[src/rtl/branch_call_unit_if.sv]
// Request/response bundle between the PC front end and branch_call_unit.
// master drives requests and the current pc; slave returns the next address and stack status.
interface branch_call_unit_if #(
  parameter int ADDR_W = 8,
  parameter int DEPTH  = 8
);
  localparam int SP_W = $clog2(DEPTH) + 1;

  logic [ADDR_W-1:0] pc;
  logic              jmp;
  logic              br_taken;
  logic              call;
  logic              ret;
  logic [ADDR_W-1:0] target;
  logic [ADDR_W-1:0] offset;
  logic              clr_flags;
  logic [ADDR_W-1:0] load;
  logic              load_en;
  logic [SP_W-1:0]   sp;
  logic              stack_ovf;
  logic              stack_unf;

  modport master (
    output pc, jmp, br_taken, call, ret, target, offset, clr_flags,
    input  load, load_en, sp, stack_ovf, stack_unf
  );

  modport slave (
    input  pc, jmp, br_taken, call, ret, target, offset, clr_flags,
    output load, load_en, sp, stack_ovf, stack_unf
  );
endinterface

[src/rtl/branch_call_unit.sv]
// Next-PC generator with hardware return stack; STACK_TRAP_EN redirects over/underflow to TRAP_VEC.
// Latency: load/load_en combinational from requests; stack, sp and flags update on the same edge.
// Backpressure: none, one request per cycle accepted at full rate (ret > call > jmp > br_taken).
module branch_call_unit #(
  parameter int                ADDR_W   = 8,
  parameter int                DEPTH    = 8,
  parameter logic [ADDR_W-1:0] TRAP_VEC = 8'hFF
) (
  input logic               clk,
  input logic               reset,
  branch_call_unit_if.slave bus
);
  localparam int PTR_W = $clog2(DEPTH);
  localparam int SP_W  = PTR_W + 1;

`ifdef STACK_TRAP_EN
  localparam bit TRAP_EN = 1'b1;
`else
  localparam bit TRAP_EN = 1'b0;
`endif

  logic [ADDR_W-1:0] stack [DEPTH];
  logic [SP_W-1:0]   sp_q;
  logic              ovf_q;
  logic              unf_q;

  logic              full;
  logic              empty;
  logic [PTR_W-1:0]  wr_idx;
  logic [PTR_W-1:0]  top_idx;
  logic [ADDR_W-1:0] top;
  logic [ADDR_W-1:0] pc_inc;
  logic [ADDR_W-1:0] ovf_addr;
  logic [ADDR_W-1:0] unf_addr;

  logic [ADDR_W-1:0] load_c;
  logic              load_en_c;
  logic              push;
  logic              pop;
  logic              set_ovf;
  logic              set_unf;

  assign full     = (sp_q == SP_W'(DEPTH));
  assign empty    = (sp_q == '0);
  assign wr_idx   = sp_q[PTR_W-1:0];
  // At sp==DEPTH the low bits wrap to 0, so minus one still lands on the top entry.
  assign top_idx  = wr_idx - PTR_W'(1);
  assign top      = stack[top_idx];
  assign pc_inc   = bus.pc + ADDR_W'(1);
  assign ovf_addr = TRAP_EN ? TRAP_VEC : bus.target;
  assign unf_addr = TRAP_EN ? TRAP_VEC : '0;

  always_comb begin
    load_c    = bus.pc;
    load_en_c = 1'b0;
    push      = 1'b0;
    pop       = 1'b0;
    set_ovf   = 1'b0;
    set_unf   = 1'b0;
    if (!reset) begin
      load_c = '0;
    end else if (bus.ret) begin
      load_en_c = 1'b1;
      if (empty) begin
        load_c  = unf_addr;
        set_unf = 1'b1;
      end else begin
        load_c = top;
        pop    = 1'b1;
      end
    end else if (bus.call) begin
      load_en_c = 1'b1;
      if (full) begin
        load_c  = ovf_addr;
        set_ovf = 1'b1;
      end else begin
        load_c = bus.target;
        push   = 1'b1;
      end
    end else if (bus.jmp) begin
      load_en_c = 1'b1;
      load_c    = bus.target;
    end else if (bus.br_taken) begin
      load_en_c = 1'b1;
      load_c    = pc_inc + bus.offset;
    end
  end

  always_ff @(posedge clk or negedge reset) begin
    if (!reset) begin
      sp_q  <= '0;
      ovf_q <= 1'b0;
      unf_q <= 1'b0;
      for (int i = 0; i < DEPTH; i++) begin
        stack[i] <= '0;
      end
    end else begin
      if (push) begin
        stack[wr_idx] <= pc_inc;
        sp_q          <= sp_q + SP_W'(1);
      end else if (pop) begin
        sp_q <= sp_q - SP_W'(1);
      end
      // A flag being set this cycle takes precedence over a clear request.
      if (set_ovf)            ovf_q <= 1'b1;
      else if (bus.clr_flags) ovf_q <= 1'b0;
      if (set_unf)            unf_q <= 1'b1;
      else if (bus.clr_flags) unf_q <= 1'b0;
    end
  end

  assign bus.load      = load_c;
  assign bus.load_en   = load_en_c;
  assign bus.sp        = sp_q;
  assign bus.stack_ovf = ovf_q;
  assign bus.stack_unf = unf_q;
endmodule
[src/flat_wrapper.sv]
// flat-port wrapper written by rule: the top's interface ports become plain ports
module branch_call_unit_flat 
#(
  parameter int                ADDR_W   = 8,
  parameter int                DEPTH    = 8,
  parameter logic [ADDR_W-1:0] TRAP_VEC = 8'hFF
)
  (clk, reset, bus_pc, bus_jmp, bus_br_taken, bus_call, bus_ret, bus_target, bus_offset, bus_clr_flags, bus_load, bus_load_en, bus_sp, bus_stack_ovf, bus_stack_unf);
  branch_call_unit_if #(.ADDR_W(ADDR_W), .DEPTH(DEPTH)) bus_i ();
  input logic clk;
  input logic reset;
  input wire logic [$bits(bus_i.pc)-1:0] bus_pc;
  input wire logic [$bits(bus_i.jmp)-1:0] bus_jmp;
  input wire logic [$bits(bus_i.br_taken)-1:0] bus_br_taken;
  input wire logic [$bits(bus_i.call)-1:0] bus_call;
  input wire logic [$bits(bus_i.ret)-1:0] bus_ret;
  input wire logic [$bits(bus_i.target)-1:0] bus_target;
  input wire logic [$bits(bus_i.offset)-1:0] bus_offset;
  input wire logic [$bits(bus_i.clr_flags)-1:0] bus_clr_flags;
  output wire logic [$bits(bus_i.load)-1:0] bus_load;
  output wire logic [$bits(bus_i.load_en)-1:0] bus_load_en;
  output wire logic [$bits(bus_i.sp)-1:0] bus_sp;
  output wire logic [$bits(bus_i.stack_ovf)-1:0] bus_stack_ovf;
  output wire logic [$bits(bus_i.stack_unf)-1:0] bus_stack_unf;
  assign bus_i.pc = bus_pc;
  assign bus_i.jmp = bus_jmp;
  assign bus_i.br_taken = bus_br_taken;
  assign bus_i.call = bus_call;
  assign bus_i.ret = bus_ret;
  assign bus_i.target = bus_target;
  assign bus_i.offset = bus_offset;
  assign bus_i.clr_flags = bus_clr_flags;
  assign bus_load = bus_i.load;
  assign bus_load_en = bus_i.load_en;
  assign bus_sp = bus_i.sp;
  assign bus_stack_ovf = bus_i.stack_ovf;
  assign bus_stack_unf = bus_i.stack_unf;
  branch_call_unit #(.ADDR_W(ADDR_W), .DEPTH(DEPTH), .TRAP_VEC(TRAP_VEC)) u_core (.clk(clk), .reset(reset), .bus(bus_i));
endmodule
[config.mk]
export PLATFORM = ihp-sg13g2
export DESIGN_NAME = branch_call_unit_flat
export DESIGN_NICKNAME = d
export VERILOG_FILES = /design/src/rtl/branch_call_unit_if.sv /design/src/rtl/branch_call_unit.sv /design/src/flat_wrapper.sv
export SDC_FILE = /design/constraint.sdc
export NUM_CORES = 1
export LEC_CHECK = 0
export BUFFER_PORTS_ARGS = -buffer_cell sg13g2_buf_1
export CORE_MARGIN = 22
export CORE_UTILIZATION = 59
export DETAILED_ROUTE_END_ITERATION = 16
export GPL_ROUTABILITY_DRIVEN = 0
export GPL_TIMING_DRIVEN = 0
export PLACE_DENSITY = 0.82
export RECOVER_POWER = 100
export SLEW_MARGIN = 15
export SYNTH_ARGS = -nofsm -noshare
export SYNTH_HDL_FRONTEND = slang
export SYNTH_SLANG_ARGS = --single-unit
export TNS_END_PERCENT = 30
[constraint.sdc]
create_clock -name clk -period 2.17 [get_ports clk]
set_input_delay 0.434 -clock clk [delete_from_list [all_inputs] [get_ports clk]]
set_output_delay 0.434 -clock clk [all_outputs]
set_load 0.005 [all_outputs]
After elaboration in Yosys (flattened, before gate mapping)
Index checks and enable logic that the tools add are counted.

Order comparisons: 3. Equality and inequality tests: 1. Bitwise logic cells: 2. Multiplexer cells: 36. Add/subtract/negate cells: 5. Reductions and logical operators: 5.

Operators by type and width (number): two-way mux 8 bit (9); bitwise mux 64 bit (1); binary-select mux 8 bit (select 3 bit) (1); demux 8 bit (select 3 bit) (1); two-way mux 1 bit (22); adder 8 x 1 -> 8 bit (second input constant) (1); adder 8 bit (1); >= comparator 4 bit (second input constant) (2); two-way mux 4 bit (2); NOT 3 -> 4 bit (2); nonzero test 2 bit (3); adder 4 x 1 -> 4 bit (second input constant) (1); == test 4 bit (second input constant) (1); logical NOT 4 bit (1); less-than comparator 4 x 1 -> 1 bit (second input constant) (1); subtractor 4 x 1 -> 4 bit (second input constant) (1); subtractor 3 x 1 -> 3 bit (second input constant) (1); logical AND 1 bit (1).

Bits of input ports: 31. Bits in registers: 70. Output and inout bits: 15. Word-level logic and storage cells: 63.

Depth between registers and ports, before layout
Gate-level depths: netlist of the first run.

Word-level depth: 8. Mapped depth: 11. Mapped depth without buffers: 8.

Least setup slack after synthesis of the first run
No wires, ideal clock.

Path kind: input to output. Start: in bus_pc[2]. End: out bus_load[6]. Path slack: 0.140 ns. Cell stages on the path: 11. Data arrival time: 1.596 ns. Buffers on the path: 3. Cells stage by stage: buf_4 and3_1 buf_2 a221oi_1 buf_2 a22oi_1 nor4_2 a21o_1 nand4_1 mux2_1 nand2_2.

Cells in the longest elaborated chain, start to end: 7.

RTL lines: start: declaration (line flat_wrapper.sv:12) `input wire logic [$bits(bus_i.pc)-1:0] bus_pc;`; adder 8 x 1 -> 8 bit (line branch_call_unit.sv:49) `assign pc_inc = bus.pc + ADDR_W'(1);`; adder 8 bit (line branch_call_unit.sv:85) `load_c = pc_inc + bus.offset;`; two-way mux 8 bit (line branch_call_unit.sv:83) `end else if (bus.br_taken) begin`; two-way mux 8 bit (line branch_call_unit.sv:80) `end else if (bus.jmp) begin`; two-way mux 8 bit (line branch_call_unit.sv:71) `end else if (bus.call) begin`; two-way mux 8 bit (line branch_call_unit.sv:62) `end else if (bus.ret) begin`; two-way mux 8 bit (line branch_call_unit.sv:60) `if (!reset) begin`; end: declaration (line flat_wrapper.sv:20) `output wire logic [$bits(bus_i.load)-1:0] bus_load;`.

No other way between the ends.

Final worst setup path of the first run
Start: in bus_offset[0]. End: out bus_load[5].

Cells in the longest elaborated chain, start to end: 6.

RTL lines: start: declaration (line flat_wrapper.sv:18) `input wire logic [$bits(bus_i.offset)-1:0] bus_offset;`; adder 8 bit (line branch_call_unit.sv:85); two-way mux 8 bit (line branch_call_unit.sv:83); two-way mux 8 bit (line branch_call_unit.sv:80); two-way mux 8 bit (line branch_call_unit.sv:71); two-way mux 8 bit (line branch_call_unit.sv:62); two-way mux 8 bit (line branch_call_unit.sv:60).

No other way between the ends.

==> results of run 1 <==
==> routing by layer <==
metal   up-vias  part of all wire [%]  wire length (microns)
Metal3      160                    40                   6160
Metal5        -                  0.69                    106
Metal4       16                   5.9                    906
Metal1     1744                     -                      -
Metal2     1709                    53                   8138
==> power by group through the flow <==
| stage | sequential [W] | combinational (W) | clock, W |
|---|---|---|---|
| 6_report | 0.00282 | 0.00157 | 0.000923 |
| 5_1_grt | 0.00285 | 0.00169 | 0.000983 |
| 4_1_cts | 0.00281 | 0.00153 | 0.000935 |
| 3_5_place_dp | 0.00283 | 0.00150 | 0 |
| 3_3_place_gp | 0.00281 | 0.00142 | 0 |
| 2_1_floorplan | 0.00275 | 0.00112 | 0 |
==> how the worst min path moves through the flow <==
stage | start | endpoint | slack [ns] | depth (start not counted)
detailed placement | u_core.bus.stack_unf | u_core.bus.stack_unf | 0.28 | 2
global placement | u_core.bus.stack_ovf | u_core.bus.stack_ovf | 0.28 | 2
finish | bus_clr_flags | u_core.bus.stack_ovf | 0.26 | 2
CTS | bus_clr_flags | u_core.bus.stack_ovf | 0.24 | 2
global route | bus_clr_flags | u_core.bus.stack_ovf | 0.24 | 2
floorplan | u_core.bus.stack_unf | u_core.bus.stack_unf | 0.27 | 2
==> cells by family after synthesis <==
logic type / Yosys count / share of synthesized area [%]
AND/OR/NAND/NOR: 140 / 16.19
XOR/XNOR: 23 / 4.605
multiplexers: 33 / 12.66
AO/OA/AOI/OAI: 100 / 13.08
buffers and inverters: 54 / 6.156
flip-flops: 70 / 47.30
==> cells in the mapped netlist, types with 3 or more instances <==
| cell type | n |
|---|---|
| a21oi_1 | 68 |
| a221oi_1 | 3 |
| a22oi_1 | 10 |
| and2_1 | 4 |
| buf_1 | 25 |
| buf_2 | 6 |
| buf_4 | 3 |
| dfrbpq_1 | 70 |
| inv_1 | 18 |
| mux2_1 | 17 |
| mux4_1 | 16 |
| nand2_1 | 22 |
| nand2b_1 | 4 |
| nand3_1 | 12 |
| nand4_1 | 7 |
| nor2_1 | 71 |
| nor2b_1 | 6 |
| o21ai_1 | 17 |
| xnor2_1 | 16 |
| xor2_1 | 7 |
==> flip-flops by register name (all words and copies together), names as in the netlist <==
| name | flops |
|---|---|
| u_core.bus.stack_ovf | 1 |
| u_core.bus.stack_unf | 1 |
| u_core.stack | 64 |
| u_core.bus.sp | 4 |
==> stage by stage <==
stage	std cells	hold WS, ns
after floorplan	420	0.2744
after global placement	457	0.2781
after detailed placement	490	0.2802
after CTS	525	0.2381
after global routing	532	0.2360
final	532	0.2565
==> layout make-up <==
type / instances / area, sq um / share of cell area (%)
plain buffers: 35 / 342.9 / 4.058
clock buffers: 17 / 391.9 / 4.638
clock inverters: 10 / 54.43 / 0.6442
inverters: 18 / 97.98 / 1.160
multi-input cells: 296 / 3391 / 40.13
flip-flops and latches: 70 / 3429 / 40.58
repair buffers: 86 / 742.1 / 8.782
==> worst max-delay path: stages <==
cell and delay [ns]:
buf_16 0.05, o21ai_1 0.12, a221oi_1 0.18, buf_2 0.13, a22oi_1 0.08, nor4_2 0.12, buf_2 0.13, xnor2_1 0.11
nand2_1 0.10, xnor2_1 0.12, o21ai_1 0.10, buf_1 0.10
==> repair_timing <==
action	4_1_cts	5_1_grt
setup endpoints to repair	17	28
pin swaps	8	8
setup buffers	9	8
gates resized for setup	17	22
hold endpoints to repair	0	0
==> impl_metrics.ini, run 1 <==
[worst_setup_path]
r2r_setup_slack_ns = 0.41
endpoint = bus_load[5]
crit_fanout = 5
arrival_ns = 1.79
r2r_cells = 7
crit_required_ns = 1.74
criticalPathCategory = in2out
cp-start-kind = input pin
crit_path_start = bus_offset[0]
r2r_start = u_core.bus.sp[2]
r2r_end = u_core.stack[53]
cp-end-kind = output port

[power]
pwr-share-comb_pct = 29.5
seqPwrFrac_pct = 53.1
p_leak_nw = 284.4
vdd_drop_max_mv = 6.481
sw_frac_of_total_pct = 24.62
p_switching_w = 0.001307
p_clk_share_pct = 17.4
p_total_w = 0.005308
p_per_area_nw_per_um2 = 628.1
p_int_w = 0.004000

[synth]
syn_nets = 451
ys_top_cells_by_area = dfrbpq_1 (47%), a21oi_1 (8.5%), mux4_1 (8.4%), nor2_1 (7.1%), mux2_1 (4.3%)
ys.flop_type = dfrbpq_1
syn_avg_cell_area_sq_um = 17.26
synth_top_cell_by_area = dfrbpq_1
synth_top_area_share_pct = 47.30
yosysWarnings = 1
synth-seq-cells = 70
postSynthCellCount = 420
synth_cell_types = 33
synth_area_sq_um = 7250
yosysSeqAreaShare_pct = 47.30

[floorplan]
die-area_sq_um = 23980
die_w_microns = 154.9
tap-cell-count = 0
initial_utilization_pct = 59.91
rows = 29
die_h_microns = 154.9
io_pins = 46
core_region_area_sq_um = 12100

[routing]
firstDrtPassIters = 4
post_drt_wl_per_cell_microns = 28.78
drt_iter0_drc = 271
wirelength_microns = 15310
num_vias = 3629
drc = 0
via_per_inst = 6.821
postRouteAntennaNets = 0

[clock_tree]
cts.sinks = 70
insertion_delay_ns = 0.33
holdBufCountCts = 0
htreeDepth = 4
cts_tree = done
cts_buffers = 17
ctsLongestPathBuffers = 2
path_clk_slew_ns = 0.03
cts_root_buf = buf_4

[global_route]
overflow = 0
grtUsageTotal_pct = 8.786
antenna_found_initial = 0
metal2_usage_pct = 23.41
grt_use_metal4_pct = 0.1156
grt_pass1_vias = 3571
busiest_layer = Metal2
grt_pass1_wl_microns = 23910
grt_max_degree = 17
use_metal3_pct = 12.93

[sta]
setup_viol = 3
finalHoldViolCount = 0
drv_fanout = 1
slew-limit-headroom_pct = 75.36
rsz0062_at_grt = true
fin_skew_ns = 0.004029
worstMarginPinSlew_ns = 0.6179
setup_ws_ns = -0.04924
setup_tns_ns = -0.09226
fin_crit_sh_pct = 102.3
fmax_mhz = 450.6
layout_min_cycle_time_ns = 2.219
maxSlewViolCount = 0

[cells_and_area]
area_growth_pct = 16.54
finalInstanceArea_sq_um = 8450
final_util_pct = 69.82
fillers = 555
nNetsFinal = 555
mostFrequentLayoutCell = buf_1
diodes = 0
mostFrequentLayoutCells = buf_1 (94), nor2_1 (70), dfrbpq_1 (70)
drive_gt1_share_pct = 10.71

[run_status]
outcome = finished, violations left
violations = max-fanout violations, negative setup slack

[worst_hold_path]
worstHoldPathType = in2reg

[placed_design]
hpwl_microns = 11420
port_buffers = 37
placed_area_sq_um = 7758
place_ws_ns = -0.4214

[flow_run]
drv_cap = 0
Note: power is estimated with default switching activity, not from simulation.
==> inputs of run 2 (changes only) <==
Settings changed: PLACE_DENSITY 0.82 to 0.79.
==> impl_metrics.ini, run 2 (synthesis gave the netlist of run 1 again) <==
[floorplan]
rows = 29
io_pins = 46
initial_utilization_pct = 59.91
die_w_microns = 154.9
core_region_area_sq_um = 12100
tap-cell-count = 0
die-area_sq_um = 23980
die_h_microns = 154.9

[routing]
drt_iter0_drc = 166
via_per_inst = 6.632
wirelength_microns = 15010
postRouteAntennaNets = 0
wl_metal3_microns = 6303
wl_metal4_microns = 788
drc = 0
num_vias = 3515
top_layer_used = Metal4
metal2_length_microns = 7921
firstDrtPassIters = 4
post_drt_wl_per_cell_microns = 28.33

[sta]
worstMarginPinSlew_ns = 0.5014
drv_fanout = 1
slew-limit-headroom_pct = 80.01
finalHoldViolCount = 0
fin_skew_ns = 0.004902
layout_min_cycle_time_ns = 2.292
setup_viol = 7
fin_crit_sh_pct = 105.6
setup_ws_ns = -0.1219
maxSlewViolCount = 0
fmax_mhz = 436.3
whs_ns = 0.2652
rsz0062_at_grt = true

[global_route]
grt_max_degree = 17
antenna_found_initial = 0
grtUsageTotal_pct = 8.840
grt_pass1_vias = 3631
overflow = 0
grt_pass1_wl_microns = 23850

[worst_setup_path]
criticalPathCategory = in2out
arrival_ns = 1.86
crit_fanout = 8
crit_required_ns = 1.74
cp-end-kind = output port
cp-start-kind = input pin

[run_status]
outcome = finished, violations left
violations = max-fanout violations, negative setup slack

[clock_tree]
cts_buffers = 17
insertion_delay_ns = 0.33
cts_root_buf = buf_4
path_clk_slew_ns = 0.03
holdBufCountCts = 0
cts.sinks = 70
cts_tree = done
htreeDepth = 4
ctsLongestPathBuffers = 2

[cells_and_area]
area_growth_pct = 15.82
drive_gt1_share_pct = 10.38
nNetsFinal = 553
mostFrequentLayoutCells = buf_1 (94), nor2_1 (70), dfrbpq_1 (70)
final_cells = 530
mostFrequentLayoutCell = buf_1
largest_register = u_core.stack
multiInputGateArea_sq_um = 3397
diodes = 0
final-seq-area_sq_um = 3429
largest_reg_flops = 64
fillers = 576

[power]
vdd_drop_max_mv = 4.469
p_total_w = 0.005269
p_leak_nw = 283.4
p_per_area_nw_per_um2 = 627.5

[placed_design]
dp_cells = 489
port_buffers = 37
hpwl_microns = 11310
place_ws_ns = -0.5318

[worst_hold_path]
worstHoldPathType = in2reg

[flow_run]
drv_cap = 0
run 2: cell types whose count changed in the layout (fill, tap and decap cells not counted), sizes merged:
cell / delta
buf: -2
run 2: layer usage:
layer / up-vias / track usage [%]
Metal1: 1737 / -
Metal2: 1652 / 23.22
Metal3: 126 / 13.19
Metal4: 0 / 0.2119
Metal5: - / 0
run 2: area by class of cell:
| type | count | area share, % |
|---|---|---|
| Inverter | 18 | 1.167 |
| Sequential cell | 70 | 40.84 |
| Clock buffer | 17 | 4.667 |
| Multi-Input combinational cell | 296 | 40.45 |
| Timing Repair Buffer | 85 | 8.254 |
| Clock inverter | 10 | 0.6482 |
| Buffer | 34 | 3.976 |
run 2: worst max-delay path, stage by stage:
cell      delay, ns
buf_8          0.06
buf_8          0.08
and3_2         0.12
a221oi_1       0.10
buf_2          0.13
a22oi_1        0.09
nor4_2         0.16
buf_2          0.15
a21o_1         0.09
nand4_1        0.14
mux2_1         0.17
nand2_2        0.05
buf_2          0.08
run 2: final timing paths:
check | startpoint | end | slack, ns | cells after the start
max | bus_pc[1] | bus_load[6] | -0.12 | 13
min | bus_clr_flags | u_core.bus.stack_ovf | 0.27 | 2
max reg2reg | u_core.bus.sp[1] | u_core.stack[20] | 0.40 | 8
min reg2reg | u_core.bus.stack_ovf | u_core.bus.stack_ovf | 0.30 | 2
max in group asynchronous | reset | u_core.stack[17] | 1.00 | 4
min in group asynchronous | reset | u_core.stack[62] | 0.48 | 2
run 2: metrics by stage:
stage	util (%)	setup TNS, ns	area (sq um)
after detailed placement	64.05	-18.58	7751
after CTS	69.30	-0.04663	8386
after global placement	62.13	-100.46	7519
after global routing	69.39	-2.656	8397
after floorplan	-	0	7250
final	69.39	-0.2842	8397
run 2: report_power, final:
| group | internal [W] | total [W] | switching (W) |
|---|---|---|---|
| Sequential | 0.00259 | 0.00281 | 0.000219 |
| Clock | 0.000569 | 0.000929 | 0.000360 |
| Combinational | 0.000828 | 0.00153 | 0.000700 |
| Total | 0.00399 | 0.00527 | 0.00128 |
run 2: timing repair:
item	CTS	global route
resized for setup	23	8
endpoints found under the setup margin	32	8
pin swaps	8	4
setup buffers	15	3
==> inputs of run 3 (changes only) <==
Settings changed: CORE_UTILIZATION 59 to 50, PLACE_DENSITY 0.79 to 0.68.
==> impl_metrics.ini, run 3 (synthesis gave the netlist of run 1 again) <==
[worst_setup_path]
crit_path_start = bus_pc[0]
cp-end-kind = output port
path_cells = buf_16 > o21ai_1 > buf_1 > a221oi_1 > buf_2 > a22oi_1 > nor4_2 > buf_2 > a21o_1 > nand4_1 > mux2_1 > nand2_2 > buf_2
criticalPathCategory = in2out
r2r_end = u_core.stack[63]
crit_required_ns = 1.74
r2r_cells = 8
arrival_ns = 1.84
cpMostUsedCell = buf_2
max_stage_delay_ns = 0.17
crit_buf_inv = 5
r2r_start = u_core.bus.sp[0]
cp_top_family = buffers and inverters
slowest_stage = mux2_1
cp-start-kind = input pin
r2r_setup_slack_ns = 0.40
crit_fanout = 5

[cells_and_area]
final_cells = 535
area_growth_pct = 15.77
fillers = 757
largest_reg_flops = 64
drive_gt1_share_pct = 8.598
nNetsFinal = 558
mostFrequentLayoutCells = buf_1 (105), nor2_1 (71), dfrbpq_1 (70)
diodes = 0
mostFrequentLayoutCell = buf_1
final_util_pct = 59.69
largest_register = u_core.stack

[sta]
rsz0062_at_grt = true
fin_skew_ns = 0.003943
layout_min_cycle_time_ns = 2.271
worstMarginPinSlew_ns = 0.5879
finalHoldViolCount = 0
fmax_mhz = 440.3
setup_viol = 14
slew-limit-headroom_pct = 76.56
fin_crit_sh_pct = 104.7
setup_ws_ns = -0.1009
drv_fanout = 1
maxSlewViolCount = 0

[floorplan]
tap-cell-count = 0
io_pins = 46
die-area_sq_um = 27030
die_h_microns = 164.4
initial_utilization_pct = 51.56
core_region_area_sq_um = 14060
rows = 31
die_w_microns = 164.4

[global_route]
use_metal3_pct = 12.47
antenna_found_initial = 0
metal2_usage_pct = 18.89
overflow = 0
grtUsageTotal_pct = 7.667
grt_max_degree = 17
grt_pass1_vias = 3606
grt_use_metal4_pct = 0.06874
busiest_layer = Metal2
grt_pass1_wl_microns = 23150

[routing]
drc = 0
drt_iter0_drc = 137
num_vias = 3402
wirelength_microns = 14760
postRouteAntennaNets = 0
firstDrtPassIters = 4
post_drt_wl_per_cell_microns = 27.59
via_per_inst = 6.359

[run_status]
violations = max-fanout violations, negative setup slack
outcome = finished, violations left

[clock_tree]
holdBufCountCts = 0
cts_tree = done
cts_root_buf = buf_4
path_clk_slew_ns = 0.03
cts.sinks = 70
htreeDepth = 4
ctsLongestPathBuffers = 2
insertion_delay_ns = 0.33
cts_buffers = 17

[power]
p_switching_w = 0.001260
seqPwrFrac_pct = 53.3
p_leak_nw = 400.0
vdd_drop_max_mv = 6.652
p_clk_share_pct = 17.6
pwr-share-comb_pct = 29.1
p_per_area_nw_per_um2 = 624.6
p_int_w = 0.003983
sw_frac_of_total_pct = 24.03

[worst_hold_path]
whs_endpoint = u_core.bus.stack_ovf
worstHoldPathType = in2reg
holdPathStages = 2
hold_path.startpoint = bus_clr_flags

[placed_design]
hpwl_microns = 11090
dp_cells = 490
port_buffers = 37

[flow_run]
drv_cap = 0
## run 3: worst max-delay path by stage
stage                       to  depth (start not counted)  slack (ns)
2_1_floorplan      bus_load[6]                         11        0.14
3_3_place_gp   u_core.stack[1]                          9       -1.38
3_5_place_dp       bus_load[6]                         12       -0.37
4_1_cts            bus_load[6]                         13       -0.05
5_1_grt            bus_load[6]                         14       -0.25
6_report           bus_load[6]                         13       -0.10
## run 3: through the flow
stage	TNS, ns	worst slack (ns)	hold WS [ns]	power [W]	area [sq um]
after floorplan	0	0.1405	0.2744	0.003872	7250
after global placement	-104.49	-1.379	0.2765	0.004247	7519
after detailed placement	-6.727	-0.3733	0.2814	0.004305	7758
after CTS	-0.06343	-0.05004	0.2543	0.005261	8410
after global routing	-5.531	-0.2513	0.2612	0.005473	8393
final	-0.6189	-0.1009	0.2634	0.005242	8393
## run 3: per-layer routing
| layer | part of all wire (%) | vias to the layer above | wire [microns] |
|---|---|---|---|
| Metal1 | - | 1757 | - |
| Metal2 | 53 | 1592 | 7755 |
| Metal3 | 46 | 53 | 6721 |
| Metal4 | 1.9 | 0 | 286 |
| Metal5 | 0 | - | 0 |
## run 3: area by class of cell
cell class	count	area [sq um]	area share [%]
buffer	33	321.1	3.826
timing repair buffer	91	722.1	8.604
sequential	70	3429	40.86
clock buffer	17	391.9	4.669
inverter	18	97.98	1.167
multi-input combinational	296	3377	40.23
clock inverter	10	54.43	0.6485
## run 3: repair_timing
item	in CTS	in global routing
setup endpoints to repair	8	23
gates cloned	0	0
setup buffers	19	3
pin swaps	8	8
resized for setup	17	7
## run 3: power groups by stage
stage / Sequential [W] / Combinational [W] / Clock [W]
3_5_place_dp: 0.00281 / 0.00150 / 0
5_1_grt: 0.00284 / 0.00165 / 0.000986
4_1_cts: 0.00280 / 0.00153 / 0.000934
2_1_floorplan: 0.00275 / 0.00112 / 0
6_report: 0.00280 / 0.00152 / 0.000923
3_3_place_gp: 0.00281 / 0.00144 / 0
